## src/rtl/pipelined_alu.sv

```systemverilog
// Pipelined, handshaked ALU with registered result and flags.
//
// Single-cycle ops (add, sub, not, and, or, shifts, branches, slt) register
// their result on the accept edge. Signed multiply spends WIDTH cycles in the
// MUL state before its result is registered.
//
// Ports:
//   clk, rst        rising-edge clock, synchronous active-high reset
//   in_valid/ready  operand handshake (a, b, op)
//   a, b            signed operands; b[SHW-1:0] is the shift amount
//   op              4-bit operation select
//   out_valid/ready result handshake
//   f               registered result
//   ovf             registered signed-overflow flag
//   zero            registered f == 0 flag
//   take_branch     registered branch decision
//   busy            high while a multiply is in flight
module pipelined_alu #(
  parameter int unsigned WIDTH = 8
) (
  input  logic             clk,
  input  logic             rst,
  input  logic             in_valid,
  output logic             in_ready,
  input  logic [WIDTH-1:0] a,
  input  logic [WIDTH-1:0] b,
  input  logic [3:0]       op,
  output logic             out_valid,
  input  logic             out_ready,
  output logic [WIDTH-1:0] f,
  output logic             ovf,
  output logic             zero,
  output logic             take_branch,
  output logic             busy
);

  localparam int unsigned SHW = $clog2(WIDTH);

  localparam logic [3:0] OpAdd = 4'b0000;
  localparam logic [3:0] OpSub = 4'b0001;
  localparam logic [3:0] OpNot = 4'b0010;
  localparam logic [3:0] OpAnd = 4'b0011;
  localparam logic [3:0] OpOr  = 4'b0100;
  localparam logic [3:0] OpSra = 4'b0101;
  localparam logic [3:0] OpSll = 4'b0110;
  localparam logic [3:0] OpSrl = 4'b0111;
  localparam logic [3:0] OpBeq = 4'b1000;
  localparam logic [3:0] OpBne = 4'b1001;
  localparam logic [3:0] OpSlt = 4'b1010;
  localparam logic [3:0] OpMul = 4'b1011;

  typedef enum logic [1:0] {StIdle, StMul, StHold} state_e;

  state_e           state_q, state_d;
  logic [SHW-1:0]   cnt_q, cnt_d;
  logic [WIDTH-1:0] a_q, a_d, b_q, b_d;
  logic [WIDTH-1:0] f_q, f_d;
  logic             ovf_q, ovf_d, zero_q, zero_d, tb_q, tb_d;

  logic               accept;
  logic [SHW-1:0]     shamt;
  logic [WIDTH-1:0]   sum, diff;
  logic [WIDTH-1:0]   alu_f;
  logic               alu_ovf, alu_tb;
  logic [2*WIDTH-1:0] prod;
  logic               mul_ovf;

  assign in_ready  = (state_q == StIdle) | ((state_q == StHold) & out_ready);
  assign out_valid = (state_q == StHold);
  assign busy      = (state_q == StMul);
  assign accept    = in_valid & in_ready;

  assign f           = f_q;
  assign ovf         = ovf_q;
  assign zero        = zero_q;
  assign take_branch = tb_q;

  assign shamt = b[SHW-1:0];
  assign sum   = a + b;
  assign diff  = a - b;

  // Low 2*WIDTH bits of the product of sign-extended operands equal the
  // signed product, so an unsigned multiply suffices.
  assign prod    = {{WIDTH{a_q[WIDTH-1]}}, a_q} * {{WIDTH{b_q[WIDTH-1]}}, b_q};
  assign mul_ovf = (prod[2*WIDTH-1:WIDTH] != {WIDTH{prod[WIDTH-1]}});

  // Single-cycle datapath on the live inputs.
  always_comb begin
    alu_f   = '0;
    alu_ovf = 1'b0;
    alu_tb  = 1'b0;
    case (op)
      OpAdd: begin
        alu_f   = sum;
        alu_ovf = (a[WIDTH-1] == b[WIDTH-1]) & (sum[WIDTH-1] != a[WIDTH-1]);
      end
      OpSub: begin
        alu_f   = diff;
        alu_ovf = (a[WIDTH-1] != b[WIDTH-1]) & (diff[WIDTH-1] != a[WIDTH-1]);
      end
      OpNot: alu_f = ~b;
      OpAnd: alu_f = a & b;
      OpOr:  alu_f = a | b;
      OpSra: alu_f = $unsigned($signed(a) >>> shamt);
      OpSll: alu_f = a << shamt;
      OpSrl: alu_f = a >> shamt;
      OpBeq: alu_tb = (a == b);
      OpBne: alu_tb = (a != b);
      OpSlt: alu_f = {{(WIDTH-1){1'b0}}, ($signed(a) < $signed(b))};
      default: begin
        alu_f   = '0;
        alu_ovf = 1'b0;
        alu_tb  = 1'b0;
      end
    endcase
  end

  always_comb begin
    state_d = state_q;
    cnt_d   = cnt_q;
    a_d     = a_q;
    b_d     = b_q;
    f_d     = f_q;
    ovf_d   = ovf_q;
    zero_d  = zero_q;
    tb_d    = tb_q;
    unique case (state_q)
      StIdle, StHold: begin
        if (accept) begin
          if (op == OpMul) begin
            state_d = StMul;
            cnt_d   = SHW'(WIDTH - 1);
            a_d     = a;
            b_d     = b;
          end else begin
            state_d = StHold;
            f_d     = alu_f;
            ovf_d   = alu_ovf;
            zero_d  = (alu_f == '0);
            tb_d    = alu_tb;
          end
        end else if ((state_q == StHold) && out_ready) begin
          state_d = StIdle;
        end
      end
      StMul: begin
        if (cnt_q == '0) begin
          state_d = StHold;
          f_d     = prod[WIDTH-1:0];
          ovf_d   = mul_ovf;
          zero_d  = (prod[WIDTH-1:0] == '0);
          tb_d    = 1'b0;
        end else begin
          cnt_d = cnt_q - SHW'(1);
        end
      end
      default: state_d = StIdle;
    endcase
  end

  always_ff @(posedge clk) begin
    if (rst) begin
      state_q <= StIdle;
      cnt_q   <= '0;
      a_q     <= '0;
      b_q     <= '0;
      f_q     <= '0;
      ovf_q   <= 1'b0;
      zero_q  <= 1'b0;
      tb_q    <= 1'b0;
    end else begin
      state_q <= state_d;
      cnt_q   <= cnt_d;
      a_q     <= a_d;
      b_q     <= b_d;
      f_q     <= f_d;
      ovf_q   <= ovf_d;
      zero_q  <= zero_d;
      tb_q    <= tb_d;
    end
  end

endmodule
```

## config.mk

```make
export PLATFORM = asap7
export DESIGN_NAME = pipelined_alu
export DESIGN_NICKNAME = d
export VERILOG_FILES = /design/src/rtl/pipelined_alu.sv
export SDC_FILE = /design/constraint.sdc
export NUM_CORES = 1
export LEC_CHECK = 0
export BUFFER_PORTS_ARGS = -buffer_cell BUFx2_ASAP7_75t_R
export CORE_MARGIN = 1.5
export CORE_UTILIZATION = 65
export CORNER = WC
export CTS_BUF_LIST = BUFx8_ASAP7_75t_R
export DETAILED_ROUTE_END_ITERATION = 10
export HOLD_SLACK_MARGIN = 5.0
export PLACE_DENSITY = 0.83
export SYNTH_ARGS = -nofsm -noshare
export SYNTH_HDL_FRONTEND = slang
export SYNTH_SLANG_ARGS = --single-unit
```

## constraint.sdc

```tcl
# times in ps, capacitances in fF
create_clock -name clk -period 2480 [get_ports clk]
set_clock_uncertainty 5 [all_clocks]
set_input_delay 248 -clock clk [delete_from_list [all_inputs] [get_ports clk]]
set_output_delay 248 -clock clk [all_outputs]
set_load 1 [all_outputs]
```

## asap7_excerpts/config.mk

```make
# Excerpt of asap7/config.mk
# The design's config.mk overrides what is set with ?=.
export DONT_USE_CELLS          = *x1p*_ASAP7* *xp*_ASAP7*
export DONT_USE_CELLS          += SDF* ICG*
export IO_PLACER_H             ?= M4
export IO_PLACER_V             ?= M5
export PLACE_DENSITY ?= 0.60
export MIN_ROUTING_LAYER       ?= M2
export MIN_CLK_ROUTING_LAYER   ?= M4
export MAX_ROUTING_LAYER       ?= M7
```

## asap7_excerpts/tech.lef

```lef
# Excerpt of asap7/lef/asap7_tech_1x_201209.lef
LAYER M2
  TYPE ROUTING ;
  DIRECTION HORIZONTAL ;
  WIDTH 0.018 ;
  PITCH 0.045 0.036 ;
END M2
LAYER M3
  TYPE ROUTING ;
  DIRECTION VERTICAL ;
  PITCH 0.036 ;
  WIDTH 0.018 ;
END M3
LAYER M4
  TYPE ROUTING ;
  DIRECTION HORIZONTAL ;
  PITCH 0.048 ;
  WIDTH 0.024 ;
END M4
LAYER M5
  TYPE ROUTING ;
  DIRECTION VERTICAL ;
  PITCH 0.048 ;
  WIDTH 0.024 ;
END M5
LAYER M6
  TYPE ROUTING ;
  DIRECTION HORIZONTAL ;
  PITCH 0.064 ;
  WIDTH 0.032 ;
END M6
LAYER M7
  TYPE ROUTING ;
  DIRECTION VERTICAL ;
  PITCH 0.064 ;
  WIDTH 0.032 ;
  TYPE ROUTING ;
  DIRECTION VERTICAL ;
END M7
# Excerpt of asap7/lef/asap7sc7p5t_28_R_1x_220121a.lef
SITE asap7sc7p5t
  CLASS CORE ;
  SIZE 0.054 BY 0.270 ;
END asap7sc7p5t
```

## asap7_excerpts/setRC.tcl

```tcl
# Excerpt of asap7/setRC.tcl
# kohm/um and fF/um, for estimates until the routed wires are extracted.
set_layer_rc -layer M2 -resistance 4.62311E-02 -capacitance 1.84542E-01
set_layer_rc -layer M3 -resistance 3.63251E-02 -capacitance 1.53955E-01
set_layer_rc -layer M4 -resistance 2.03083E-02 -capacitance 1.89434E-01
set_layer_rc -layer M5 -resistance 1.93005E-02 -capacitance 1.71593E-01
set_layer_rc -layer M6 -resistance 1.18619E-02 -capacitance 1.76146E-01
set_layer_rc -layer M7 -resistance 1.25311E-02 -capacitance 1.47030E-01
set_wire_rc -signal -resistance 3.23151E-02 -capacitance 1.73323E-01
set_wire_rc -clock -resistance 5.13971E-02 -capacitance 1.44549E-01
```

## asap7_excerpts/cells.lib

```liberty
/* Parts of the Liberty data used for synthesis and timing (excerpt, values as in the source). It
   holds, for a selection of cell families, the type with the most instances after synthesis of run
   1. Some cells of the worst setup path after synthesis of run 1 are included. Delay tables are
   given for some arcs of that path. Of an arc's conditions, only those that set its delay on the
   path are kept. The other tables are samples, cut to their first index points. Units and nominal
   conditions, the same in each file, are given once. Other cells, attributes and tables are
   omitted. */
/* asap7/lib/NLDM/asap7sc7p5t_AO_RVT_SS_nldm_211120.lib.gz */
library (asap7sc7p5t_AO_RVT_SS_nldm_211120) {
  delay_model : table_lookup;
  capacitive_load_unit (1,ff);
  leakage_power_unit : "1pW";
  time_unit : "1ps";
  voltage_unit : "1V";
  input_threshold_pct_fall : 50;
  input_threshold_pct_rise : 50;
  nom_temperature : 100;
  nom_voltage : 0.63;
  output_threshold_pct_fall : 50;
  output_threshold_pct_rise : 50;
  slew_lower_threshold_pct_fall : 10;
  slew_lower_threshold_pct_rise : 10;
  slew_upper_threshold_pct_fall : 90;
  slew_upper_threshold_pct_rise : 90;
  operating_conditions (PVT_0P63V_100C) {
    process : 1;
    temperature : 100;
    voltage : 0.63;
  }
  lu_table_template (delay_template_7x7_x1) {
    variable_1 : input_net_transition;
    variable_2 : total_output_net_capacitance;
  }
  cell (AO33x2_ASAP7_75t_R) {
    area : 0.1458;
    pin (Y) {
      direction : output;
      function : "(A1 * A2 * A3) + (B1 * B2 * B3)";
      max_capacitance : 92.16;
      timing () {
        related_pin : "B2";
        timing_sense : positive_unate;
        timing_type : combinational;
        when : "(A1 * A2 * !A3 * B1 * B3)";
        cell_fall (delay_template_7x7_x1) {
          index_1 ("5, 10, 20, 40, 80, 160, 320");
          index_2 ("1.44, 2.88, 5.76, 11.52, 23.04, 46.08, 92.16");
          values ( \
            "59.1207, 65.6917, 75.9626, 92.7085, 122.448, 179.076, 290.99", \
            "60.455, 67.0173, 77.2806, 94.0722, 123.799, 180.408, 292.339", \
            "63.1767, 69.7491, 80.0155, 96.821, 126.561, 183.167, 295.082", \
            "69.0448, 75.6189, 85.8634, 102.694, 132.462, 189.065, 300.999", \
            "82.0895, 88.6277, 98.8457, 115.568, 145.348, 201.952, 313.877", \
            "103.658, 110.546, 121.076, 138.118, 167.922, 224.432, 336.434", \
            "133.146, 140.705, 152.067, 169.784, 199.988, 257.001, 368.977" \
          );
        }
      }
    }
    pin (A1) {
      direction : input;
      capacitance : 0.457158;
      rise_capacitance : 0.454522;
      fall_capacitance : 0.457158;
    }
    pin (A2) {
      direction : input;
      capacitance : 0.395074;
      rise_capacitance : 0.395074;
      fall_capacitance : 0.392174;
    }
    pin (A3) {
      direction : input;
      capacitance : 0.428775;
      rise_capacitance : 0.428775;
      fall_capacitance : 0.424403;
    }
    pin (B1) {
      direction : input;
      capacitance : 0.49015;
      rise_capacitance : 0.49015;
      fall_capacitance : 0.490097;
    }
    pin (B2) {
      direction : input;
      capacitance : 0.432394;
      rise_capacitance : 0.432394;
      fall_capacitance : 0.427358;
    }
    pin (B3) {
      direction : input;
      capacitance : 0.453133;
      rise_capacitance : 0.453133;
      fall_capacitance : 0.447244;
    }
  }
}
/* asap7/lib/NLDM/asap7sc7p5t_INVBUF_RVT_SS_nldm_220122.lib.gz */
library (asap7sc7p5t_INVBUF_RVT_SS_nldm_211120) {
  power_lut_template (power_template_7x7_x1) {
    variable_1 : input_transition_time;
    variable_2 : total_output_net_capacitance;
  }
  cell (BUFx2_ASAP7_75t_R) {
    area : 0.0729;
    leakage_power () {
      value : 1885.9;
    }
    pin (Y) {
      direction : output;
      function : "A";
      max_capacitance : 92.16;
      internal_power () {
        related_pin : "A";
        rise_power (power_template_7x7_x1) {
          index_1 ("5, 10, 20");
          index_2 ("1.44, 2.88");
          values ( \
            "0.136934, 0.143171", \
            "0.135041, 0.141069", \
            "0.130876, 0.135984" \
          );
        }
      }
    }
    pin (A) {
      direction : input;
      capacitance : 0.5065;
      rise_capacitance : 0.5065;
      fall_capacitance : 0.506375;
    }
  }
  cell (INVx1_ASAP7_75t_R) {
    area : 0.04374;
    leakage_power () {
      value : 707.158;
    }
    pin (Y) {
      direction : output;
      function : "!A";
      max_capacitance : 46.08;
    }
    pin (A) {
      direction : input;
      capacitance : 0.578766;
      rise_capacitance : 0.578766;
      fall_capacitance : 0.578112;
    }
  }
}
/* asap7/lib/NLDM/asap7sc7p5t_SIMPLE_RVT_SS_nldm_211120.lib.gz */
library (asap7sc7p5t_SIMPLE_RVT_SS_nldm_211120) {
  lu_table_template (delay_template_7x7_x1) {
    variable_1 : input_net_transition;
    variable_2 : total_output_net_capacitance;
  }
  power_lut_template (power_template_7x7_x1) {
    variable_1 : input_transition_time;
    variable_2 : total_output_net_capacitance;
  }
  cell (FAx1_ASAP7_75t_R) {
    area : 0.20412;
    pin (CON) {
      direction : output;
      function : "(!A * !B) + (!A * !CI) + (!B * !CI)";
      max_capacitance : 46.08;
    }
    pin (SN) {
      direction : output;
      function : "(A * B * !CI) + (A * !B * CI) + (!A * B * CI) + (!A * !B * !CI)";
      max_capacitance : 46.08;
      timing () {
        related_pin : "B";
        timing_sense : non_unate;
        timing_type : combinational;
        cell_fall (delay_template_7x7_x1) {
          index_1 ("5, 10, 20, 40, 80, 160, 320");
          index_2 ("0.72, 1.44, 2.88, 5.76, 11.52, 23.04, 46.08");
          values ( \
            "57.3123, 79.5504, 123.32, 209.957, 382.737, 727.848, 1418.03", \
            "58.4561, 80.6763, 124.602, 211.259, 384.191, 729.299, 1419.63", \
            "60.97, 83.3713, 127.635, 214.255, 387.315, 732.268, 1422.88", \
            "66.6418, 88.9363, 132.965, 219.798, 393.174, 738.151, 1428.76", \
            "78.6443, 101.412, 144.826, 231.718, 404.609, 749.74, 1440.49", \
            "96.4144, 122.663, 169.434, 256.443, 428.542, 773.659, 1464.17", \
            "120.311, 151.964, 208.326, 304.135, 478.833, 822.268, 1512.29" \
          );
        }
      }
    }
    pin (A) {
      direction : input;
      capacitance : 1.68142;
      rise_capacitance : 1.68142;
      fall_capacitance : 1.67812;
    }
    pin (B) {
      direction : input;
      capacitance : 1.83977;
      rise_capacitance : 1.83875;
      fall_capacitance : 1.83977;
    }
    pin (CI) {
      direction : input;
      capacitance : 1.3961;
      rise_capacitance : 1.3915;
      fall_capacitance : 1.3961;
    }
  }
  cell (NAND2x1_ASAP7_75t_R) {
    area : 0.08748;
    leakage_power () {
      value : 1019.9;
    }
    pin (Y) {
      direction : output;
      function : "(!A) + (!B)";
      max_capacitance : 46.08;
    }
    pin (A) {
      direction : input;
      capacitance : 0.924899;
      rise_capacitance : 0.924899;
      fall_capacitance : 0.89242;
    }
    pin (B) {
      direction : input;
      capacitance : 0.924444;
      rise_capacitance : 0.924352;
      fall_capacitance : 0.924444;
    }
  }
  cell (NOR2x1_ASAP7_75t_R) {
    area : 0.08748;
    leakage_power () {
      value : 1352.53;
    }
    pin (Y) {
      direction : output;
      function : "(!A * !B)";
      max_capacitance : 46.08;
      internal_power () {
        related_pin : "B";
        rise_power (power_template_7x7_x1) {
          index_1 ("5, 10");
          index_2 ("0.72, 1.44");
          values ( \
            "0.179063, 0.181669", \
            "0.174262, 0.177388" \
          );
        }
      }
    }
    pin (A) {
      direction : input;
      capacitance : 0.940205;
      rise_capacitance : 0.913092;
      fall_capacitance : 0.940205;
    }
    pin (B) {
      direction : input;
      capacitance : 0.955654;
      rise_capacitance : 0.955654;
      fall_capacitance : 0.953931;
    }
  }
}
```

# Cells and area after synthesis of run 1, for the excerpt's cell types
synth_cell_usage:
  columns: ["cell", "count", "area_um2"]
  rows:
  - ["INVx1", 109, 4.768]
  - ["BUFx2", 70, 5.103]
  - ["NOR2x1", 68, 5.949]
  - ["NAND2x1", 56, 4.899]
  - ["FAx1", 53, 10.818]
  - ["AO33x2", 1, 0.146]
  - ["other types (36)", 399, 52.561]
  - ["total", 756, 84.243]

# Worst setup path after synthesis of run 1, arc by arc
# Ideal clock, no wire load.
synth_path_start:
  path_kind: "reg-to-reg"
  launch_clock_arrival_ps: 0.0
synth_path_arcs:
  columns: ["cell", "pins", "edges", "in_slew_ps", "fanout", "load_fF", "arc_delay_ps", "t_out_ps"]
  rows:
  - ["DFFHQNx1", "CLK -> QN", "rise -> rise", 0.0, 3, 2.93, 87.6, 87.6]
  - ["BUFx2", "A -> Y", "rise -> rise", 59.5, 10, 8.09, 64.3, 151.9]
  - ["NOR2x1", "B -> Y", "rise -> fall", 63.2, 1, 1.84, 34.0, 185.9]
  - ["FAx1", "B -> CON", "fall -> rise", 37.9, 2, 1.70, 53.5, 239.5]
  - ["FAx1", "CON -> SN", "rise -> fall", 81.3, 1, 0.58, 30.5, 270.0]
  - ["INVx1", "A -> Y", "fall -> rise", 36.9, 1, 1.39, 25.4, 295.3]
  - ["FAx1", "CI -> SN", "rise -> fall", 30.0, 1, 0.58, 58.7, 354.1]
  - ["INVx1", "A -> Y", "fall -> rise", 36.5, 1, 1.84, 28.4, 382.5]
  - ["FAx1", "B -> SN", "rise -> fall", 35.4, 1, 0.58, 60.9, 443.4]
  - ["INVx1", "A -> Y", "fall -> rise", 36.4, 1, 1.84, 28.4, 471.8]
  - ["FAx1", "B -> SN", "rise -> fall", 35.4, 4, 3.16, 140.1, 611.9]
  - ["XOR2x2", "B -> Y", "fall -> rise", 103.2, 2, 1.78, 75.3, 687.2]
  - ["NAND2x1", "B -> Y", "rise -> fall", 25.8, 2, 0.91, 15.9, 703.1]
  - ["OA211x2", "C -> Y", "fall -> fall", 17.2, 2, 0.94, 57.1, 760.2]
  - ["OR5x1", "B -> Y", "fall -> fall", 22.3, 4, 2.98, 85.4, 845.6]
  - ["AND3x1", "C -> Y", "fall -> fall", 49.8, 1, 0.43, 34.6, 880.2]
  - ["OR5x1", "B -> Y", "fall -> fall", 11.0, 1, 0.43, 61.6, 941.8]
  - ["AO33x2", "B2 -> Y", "fall -> fall", 22.9, 1, 0.86, 61.4, 1003.2]
  - ["AO31x2", "B -> Y", "fall -> fall", 21.8, 1, 0.52, 31.2, 1034.3]
synth_capture:
  t_arrival_ps: 1034.3
  t_required_ps: 2466.7
  path_slack_ps: 1432.4

==> results of run 1 <==
[metal layers]
| layer | vias up | track usage, % | wire length [um] |
|---|---|---|---|
| M1 | 2321 | - | - |
| M5 | 0 | 0.998 | 17 |
| M6 | 0 | 0 | 0 |
| M2 | 3498 | 24.3 | 589 |
| M4 | 27 | 2.64 | 232 |
| M7 | - | 0 | 0 |
| M3 | 502 | 20.0 | 854 |
[Yosys cell counts (all sizes together), types with 23 or more instances]
cell | instances | share of area, %
AND2 | 23 | 2.4
AO21 | 34 | 3.5
BUF | 76 | 6.7
DFFHQN | 32 | 11
FA | 53 | 13
INV | 112 | 5.9
NAND2 | 56 | 5.8
NOR2 | 68 | 7.1
OA211 | 52 | 7.2
OR2 | 28 | 2.9
OR3 | 29 | 3.0
XNOR2 | 41 | 7.9
[critical path, delay by kind of cell (launching register included)]
| family | cells | cell delay (ps) |
|---|---|---|
| AOI/OAI and AO/OA | 4 | 238 |
| buffers and inverters | 3 | 88 |
| DFF | 1 | 160 |
| xor gates and xnor gates | 1 | 47 |
| and+or+nand+nor | 4 | 224 |
| adders and majority gates | 4 | 379 |
[area by class of cell]
class	count	area, um2	share of cell area (%)
multi-input combinational	536	64.3	75.8
sequential	32	9.33	11.0
inverter	112	4.96	5.84
timing repair buffer	38	2.77	3.27
tap	82	2.39	2.82
clock buffer	5	0.875	1.03
clock inverter	3	0.175	0.206
[registers in the layout, summed over array words and instances (netlist names)]
register,flops
a_q,8
b_q,8
cnt_q,3
f,8
ovf,1
state_q,2
take_branch,1
zero,1
[cell families (layout without fill, tap and decap cells)]
| group | count (synthesis) | count (layout) |
|---|---|---|
| flip-flops | 32 | 32 |
| AO/OA/AOI/OAI | 157 | 157 |
| buffers and inverters | 188 | 158 |
| AND/OR/NAND/NOR | 251 | 251 |
| adder cells (fa/ha/maj) | 69 | 69 |
| XOR/XNOR | 59 | 59 |
[worst max path at each step]
stage                     startpoint  end
after floorplan               b_q[3]  ovf
after global placement        a_q[7]  ovf
after detailed placement      a_q[7]  ovf
after CTS                     a_q[7]  ovf
after global routing          b_q[3]  ovf
final                         b_q[3]  ovf
[through the flow]
stage	cell area, um2	power, W	instances	hold slack, ps	worst slack, ps
floorplan	84.2	0.0000272	756	77.5	1432
global placement	83.8	0.0000286	800	80.4	1369
detailed placement	83.8	0.0000288	800	79.9	1335
CTS	84.8	0.0000385	808	81.6	1334
global route	84.8	0.0000397	808	84.2	1280
finish	84.8	0.0000386	808	80.2	1334
[power by group]
group | internal (W) | switching, W | total (W)
combinational | 0.00000668 | 0.00000725 | 0.0000149
clock | 0.00000562 | 0.00000443 | 0.0000101
sequential | 0.0000128 | 0.000000805 | 0.0000137
==> flow_summary.yaml, run 1 <==
finish:
  nNetsFinal: 802
  area_growth_syn_to_layout_pct: 0.693
  finish.utilization_pct: 67.6
  layout-drive-gt1-share_pct: 35.3
  n_fill_cell: 676
  diodes: 0
  layout_common_cells: "INVx1 (110), NOR2x1 (68), NAND2x1 (56)"
  layout_commonest_cell: "INVx1"
floorplan:
  die_x_um: 14.4
  start_util_pct: 67.1
  core_region_area_um2: 126
  rows: 41
  ios: 38
  die-height_um: 14.4
  die-area_um2: 207
setup_path:
  cp-end-kind: "flop"
  r2r_start: "b_q[3]"
  worst_path_max_delay_cell: "DFFHQNx1"
  critPathArrivalTime_ps: 1205
  ff2ff_path_depth: 16
  path_class: "flop to flop"
  critical_path.max_fanout: 12
  worstPathRequired_ps: 2539
  crit_path_start_kind: "flop"
  reg2reg_to: "ovf"
  critical_path.cell_chain: "NOR2x1 > FAx1 > INVx1 > FAx1 > INVx1 > FAx1 > INVx1 > FAx1 > OA211x2 > OR2x2 > AO211x2 > OA211x2 > OR4x1 > XOR2x2 > OR4x1 > AO31x2"
  reg2reg_slack_ps: 1334
  cp_common_cell: "FAx1"
  slowest_delay_ps: 160
timing:
  slew_headroom_pct: 24.1
  fin_crit_sh_pct: 46.2
  max_freq_mhz: 873
  fin_crit_ps: 1146
  finalMaxSlewViolations: 0
  rsz0062_at_grt: "false"
  setup_viol: 0
  hold_viol_final: 0
  tightest_slew_ps: 243
  tns_ps: 0
clock_network:
  clk_pin_slew_ps: 22
  cts_tree: "done"
  ctsLongestPathBuffers: 2
  clk_latency_ps: 68
  cts_buffers: 5
  hold_buffers: 0
  clock-sinks: 32
  h-tree-depth: 2
  cts_setup_buffers: 0
  clockRootBuffer: "BUFx8"
  cts-resized-gates: 0
grt:
  grt_max_degree: 38
  gr-usage-all-layers_pct: 9.90
  grt_pass1_wl_mm: 2.77
  first_global_vias: 5708
  grt_overflow_total: 0
job:
  maxCapViolCount: 0
power_and_ir_drop:
  vdd_ir_drop_max_mv: 0.265
  power.leakage_nw: 1060
  pwr_density_cell_nw_per_um2: 455
logic_synthesis:
  synth-compound-area-share_pct: 22.7
  syn_area_um2: 84.2
  syn_area_per_cell_um2: 0.111
  synth_comb_area_leader: "simple AND/OR/NAND/NOR gates"
  yosys_register_bits: 32
  synth-xor-area-share_pct: 11.3
  synth_nets: 833
  synthAdderAreaFrac_pct: 15.3
  ys_seq_area_share_pct: 11.1
  synth-async-reset-ratio_pct: 0
  yosys_warnings: 1
  netlist_instances: 756
  ys.flop_type: "DFFHQNx1"
  synth-simple-area-share_pct: 27.1
  synthDistinctLibCells: 42
drt:
  dr.pass1.iters: 4
  drc: 0
  vias: 6348
  ant_nets: 0
  viasPerCell: 7.86
  initialDrtViolationCount: 223
  wl_per_cell_um: 2.10
  wl_mm: 1.69
placed_design:
  dpl.hpwl_mm: 1.37
  io_buffers: 37
  gp_congestion: 0.592
min_path:
  hold_end: "f[6]"
  hold_depth: 1
  hp-class: "flop to flop"
  min-delay-start: "f[6]"
status:
  outcome: "finished clean"
No activity file was read; power rests on OpenSTA's default activity.
==> run 2, diff against run 1 <==
Settings changed: CORE_UTILIZATION 65 to 57, PLACE_DENSITY 0.83 to 0.77.
Clock period 2480 ps to 944 ps, I/O delays scaled along.
==> flow_summary.yaml, run 2 (synthesis gave the netlist of run 1 again) <==
floorplan:
  die_x_um: 15.2
  start_util_pct: 58.6
  rows: 44
  die-area_um2: 230
  ios: 38
  die-height_um: 15.2
  core_region_area_um2: 144
grt:
  gr-usage-all-layers_pct: 10.3
  grt_overflow_total: 0
  grt_pass1_wl_mm: 3.14
  grt_max_degree: 36
  first_global_vias: 6521
drt:
  drc: 0
  viasPerCell: 7.24
  wl_per_cell_um: 2.04
  initialDrtViolationCount: 184
  wl_mm: 1.94
  ant_nets: 0
  dr.pass1.iters: 4
  vias: 6866
setup_path:
  critical_path.max_fanout: 5
  cp-end-kind: "flop"
  crit_path_start_kind: "flop"
  worstPathRequired_ps: 1005
  critPathArrivalTime_ps: 1095
  path_class: "flop to flop"
timing:
  fin_crit_sh_pct: 110
  hold_viol_final: 0
  max_freq_mhz: 967
  tns_ps: -122
  rsz0062_at_grt: "true"
  tightest_slew_ps: 247
  finalMaxSlewViolations: 0
  setup_slack_ps: -90.2
  slew_headroom_pct: 22.7
  setup_viol: 2
  fin_crit_ps: 1034
  hold_ws_ps: 62.3
placed_design:
  dpl.hpwl_mm: 1.50
  io_buffers: 37
  gp_congestion: 0.603
finish:
  diodes: 0
  finish.utilization_pct: 67.3
  layout_commonest_cell: "BUFx2"
  layout_common_cells: "BUFx2 (127), INVx1 (107), NOR2x1 (60)"
  area_growth_syn_to_layout_pct: 14.9
  nNetsFinal: 936
  layout-drive-gt1-share_pct: 46.7
clock_network:
  clockRootBuffer: "BUFx8"
  clock-sinks: 32
  h-tree-depth: 2
  clk_pin_slew_ps: 22
  cts_tree: "done"
  ctsLongestPathBuffers: 2
  cts_buffers: 5
  clk_latency_ps: 68
power_and_ir_drop:
  pwr_density_cell_nw_per_um2: 1130
  vdd_ir_drop_max_mv: 0.597
  power.leakage_nw: 1340
  total_power_w: 0.000109
status:
  violations: "setup timing"
  outcome: "finished with violations"
job:
  maxCapViolCount: 0
min_path:
  hp-class: "input pin to flop"
run 2: changes by cell type in the layout (fill, tap and decap cells not counted), moves of 2 or more:
cell,delta
BUFx6f,+10
BUFx8,+2
INVx1,-3
NOR2x1,-8
BUFx3,+34
NOR2x2,+8
BUFx2,+89
run 2: power by group:
group	leakage [nW]	internal (W)	total (W)	switching, W
clock	24.2	0.0000199	0.0000323	0.0000124
combinational	1230	0.0000198	0.0000421	0.0000211
sequential	83.6	0.0000336	0.0000349	0.00000116
run 2: cell type report:
type	count	area, um2
clock buffer	7	1.22
clock inverter	1	0.0729
fill	697	46.9
inverter	112	4.99
multi-input combinational	536	64.8
sequential	32	9.33
tap	88	2.57
timing repair buffer	172	13.8
run 2: repair_timing:
item                                    CTS  global route
hold buffers                              0             0
endpoints found under the setup margin    2             2
pin swaps                                38            15
setup buffers                            39             7
gates resized for setup                  10             4
run 2: metrics by stage:
| step | area, um2 | setup slack, ps | cells |
|---|---|---|---|
| after floorplan | 84.8 | -59.7 | 756 |
| after global placement | 91.4 | -82.5 | 896 |
| after detailed placement | 91.4 | -110 | 896 |
| after CTS | 96.1 | -57.6 | 942 |
| after global routing | 96.8 | -124 | 948 |
| final | 96.8 | -90.2 | 948 |
run 2: worst max-delay path, stage by stage, from the launching register on:
cell,delay [ps]
DFFHQNx1,116
NOR2x1,41
FAx1,72
INVx1,29
FAx1,82
INVx1,35
FAx1,59
INVx1,27
FAx1,111
BUFx3,46
XOR2x2,54
NAND2x1,17
OA211x2,56
OR5x1,85
AND3x1,35
OR5x1,65
AO33x2,62
AO31x2,33
run 2: path summary, 6_finish.rpt:
check | start | end | slack [ps] | depth (start not counted)
max | a_q[5] | ovf | -90 | 17
min | out_ready | state_q[1] | 62 | 3
max reg2reg | a_q[5] | ovf | -90 | 17
min reg2reg | f[3] | f[3] | 82 | 1
run 2: routing by layer:
metal / vias to the layer above / GRT usage, % / wire length [um]
M7: - / 0 / 0
M6: 0 / 0 / 0
M5: 0 / 1.33 / 28
M4: 37 / 2.75 / 238
M3: 497 / 22.4 / 1030
M2: 3745 / 22.8 / 637
M1: 2587 / - / -
==> run 3, diff against run 2 <==
Settings changed: ABC_AREA set to 1, CORE_MARGIN 1.5 to not set, SLEW_MARGIN set to 20.
==> flow_summary.yaml, run 3 <==
setup_path:
  reg2reg_slack_ps: 17
  worst_path_max_delay_cell: "FAx1"
  reg2reg_to: "ovf"
  critical_path.max_fanout: 4
  critPathCapture: "ovf"
  ff2ff_path_depth: 18
  critPathTopFamily: "adder cells"
  critical_path.cell_chain: "BUFx6f > NOR2x2 > FAx1 > FAx1 > FAx1 > FAx1 > BUFx3 > XNOR2x2 > NAND2x1 > OA21x2 > OAI21x1 > INVx1 > NOR3x1 > OAI21x1 > NAND2x1 > NAND2x1 > OAI21x1 > AOI21x1"
  cp-end-kind: "flop"
  crit_path_start_kind: "flop"
  path_class: "flop to flop"
  path_buf_inv: 3
  worst-path-stages: 18
  critPathLaunch: "a_q[7]"
  cp_common_cell: "FAx1"
  worstPathRequired_ps: 983
  r2r_start: "a_q[7]"
  critPathArrivalTime_ps: 965
  slowest_delay_ps: 117
timing:
  fin_crit_sh_pct: 98.2
  tightest_slew_ps: 192
  hold_ws_ps: 67.2
  setup_viol: 0
  fin_crit_ps: 927
  hold_viol_final: 0
  max_freq_mhz: 1080
  finalMaxSlewViolations: 0
  rsz0062_at_grt: "true"
  slew_headroom_pct: 40.0
logic_synthesis:
  yosys_register_bits: 32
  synth_nets: 885
  yosys_warnings: 1
  yosys.cell_count.top_type: "INVx1"
  synth_top_area_share_pct: 12.6
  syn_area_per_cell_um2: 0.106
  ys.flop_type: "DFFHQNx1"
  syn_area_um2: 85.8
  yosys.area.top_type: "FAx1"
  netlist_instances: 808
  synth-async-reset-ratio_pct: 0
  synth_commonest_cells: "INVx1 (159), NOR2x1 (97), NAND2x1 (68)"
  ys_seq_area_share_pct: 10.9
  synthTopCellsByArea: "FAx1 (13%), DFFHQNx1 (11%), NOR2x1 (9.9%)"
  synthDistinctLibCells: 38
clock_network:
  ctsLongestPathBuffers: 2
  clk_pin_slew_ps: 21
  clock-sinks: 32
  hold_buffers: 0
  h-tree-depth: 2
  clk_latency_ps: 67
  cts_buffers: 5
  cts_tree: "done"
  clockRootBuffer: "BUFx8"
grt:
  grt_overflow_total: 0
  grt_max_degree: 21
  grt_pass1_wl_mm: 2.78
  gr-usage-all-layers_pct: 10.0
  first_global_vias: 6154
drt:
  route.m4.wl_um: 192
  top_layer: "M5"
  viasPerCell: 6.75
  vias: 6510
  dr.pass1.iters: 3
  drc: 0
  m3WireLength_um: 877
  initialDrtViolationCount: 140
  wl_m2_um: 597
  ant_nets: 0
  wl_per_cell_um: 1.75
  wl_mm: 1.69
finish:
  area_growth_syn_to_layout_pct: 9.28
  diodes: 0
  layout_commonest_cell: "INVx1"
  layout_common_cells: "INVx1 (156), NOR2x1 (97), BUFx2 (82)"
  nNetsFinal: 950
  layout-drive-gt1-share_pct: 32.4
floorplan:
  ios: 38
  die-height_um: 14.3
  core_region_area_um2: 148
  rows: 45
  start_util_pct: 57.9
  die_x_um: 14.3
  die-area_um2: 204
power_and_ir_drop:
  p_comb_share_pct: 37.6
  total_power_w: 0.000107
  p_clk_share_pct: 29.9
  switching_share_pct: 33.1
  switchingPower_w: 0.0000353
  pwr_density_cell_nw_per_um2: 1140
  vdd_ir_drop_max_mv: 0.729
  power.share.sequential_pct: 32.6
  power.leakage_nw: 1250
  p_int_w: 0.0000700
status:
  outcome: "finished clean"
placed_design:
  io_buffers: 37
  gp_congestion: 0.605
  dpl.hpwl_mm: 1.45
min_path:
  hp-class: "input pin to flop"
  hold_depth: 2
job:
  maxCapViolCount: 0
[run 3: cell count changes after synthesis, sizes merged, moves of 31 or more]
cell	before	now
OA21	17	55
BUF	76	42
INV	112	167
OA211	52	5
NOR2	68	101
OAI21	7	38
XNOR2	41	9
[run 3: final cells by class]
type,instances,area [um2]
clock buffer,7,1.22
multi-input combinational,567,65.1
clock inverter,1,0.0729
timing repair buffer,100,7.84
inverter,167,7.51
tap,90,2.62
sequential,32,9.37
fill,762,54.5
[run 3: routing by layer]
layer / global-route usage (%) / vias up
M4: 2.07 / 27
M1: - / 2531
M6: 0 / 0
M5: 1.28 / 0
M3: 21.2 / 414
M7: 0 / -
M2: 23.7 / 3538
[run 3: worst min-delay path by stage]
stage	from	end	slack, ps
6_report	b[5]	b_q[5]	67
4_1_cts	b[5]	b_q[5]	67
5_1_grt	b[5]	b_q[5]	66
3_5_place_dp	b_q[3]	b_q[3]	79
3_3_place_gp	b_q[3]	b_q[3]	78
2_1_floorplan	f[5]	f[5]	81
[run 3: stage by stage]
step	util (%)	instance area (um2)	cells	worst slack (ps)	setup TNS [ps]
final	63.3	93.8	964	17.2	0
after global routing	63.3	93.8	964	-19.7	-19.7
after CTS	61.8	91.6	939	1.37	0
after detailed placement	60.5	89.8	926	-36.5	-36.5
after global placement	60.5	89.8	926	-9.52	-9.52
after floorplan	-	85.8	808	17.5	0
[run 3: timing repair]
action                     4_1_cts  5_1_grt
setup endpoints to repair        1        1
pin swaps                        3       35
resized for setup                4        8
setup buffers                    5       25
[run 3: cell families (layout without fill, tap and decap cells)]
group / after synthesis / in the layout / synth area share, %
AO/OA/AOI/OAI: 194 / 194 / 24.8
XOR/XNOR: 45 / 45 / 8.41
adder cells (fa/ha/maj): 59 / 59 / 13.5
buffers and inverters: 209 / 275 / 13.2
flip-flops: 32 / 32 / 10.9
AND/OR/NAND/NOR: 269 / 269 / 29.2
[run 3: power groups by stage]
stage               Combinational (W)  Sequential, W  Clock [W]
floorplan                   0.0000329      0.0000354          0
detailed placement          0.0000387      0.0000358          0
global route                0.0000419      0.0000348  0.0000332
global placement            0.0000382      0.0000358          0
CTS                         0.0000390      0.0000348  0.0000320
finish                      0.0000400      0.0000347  0.0000318
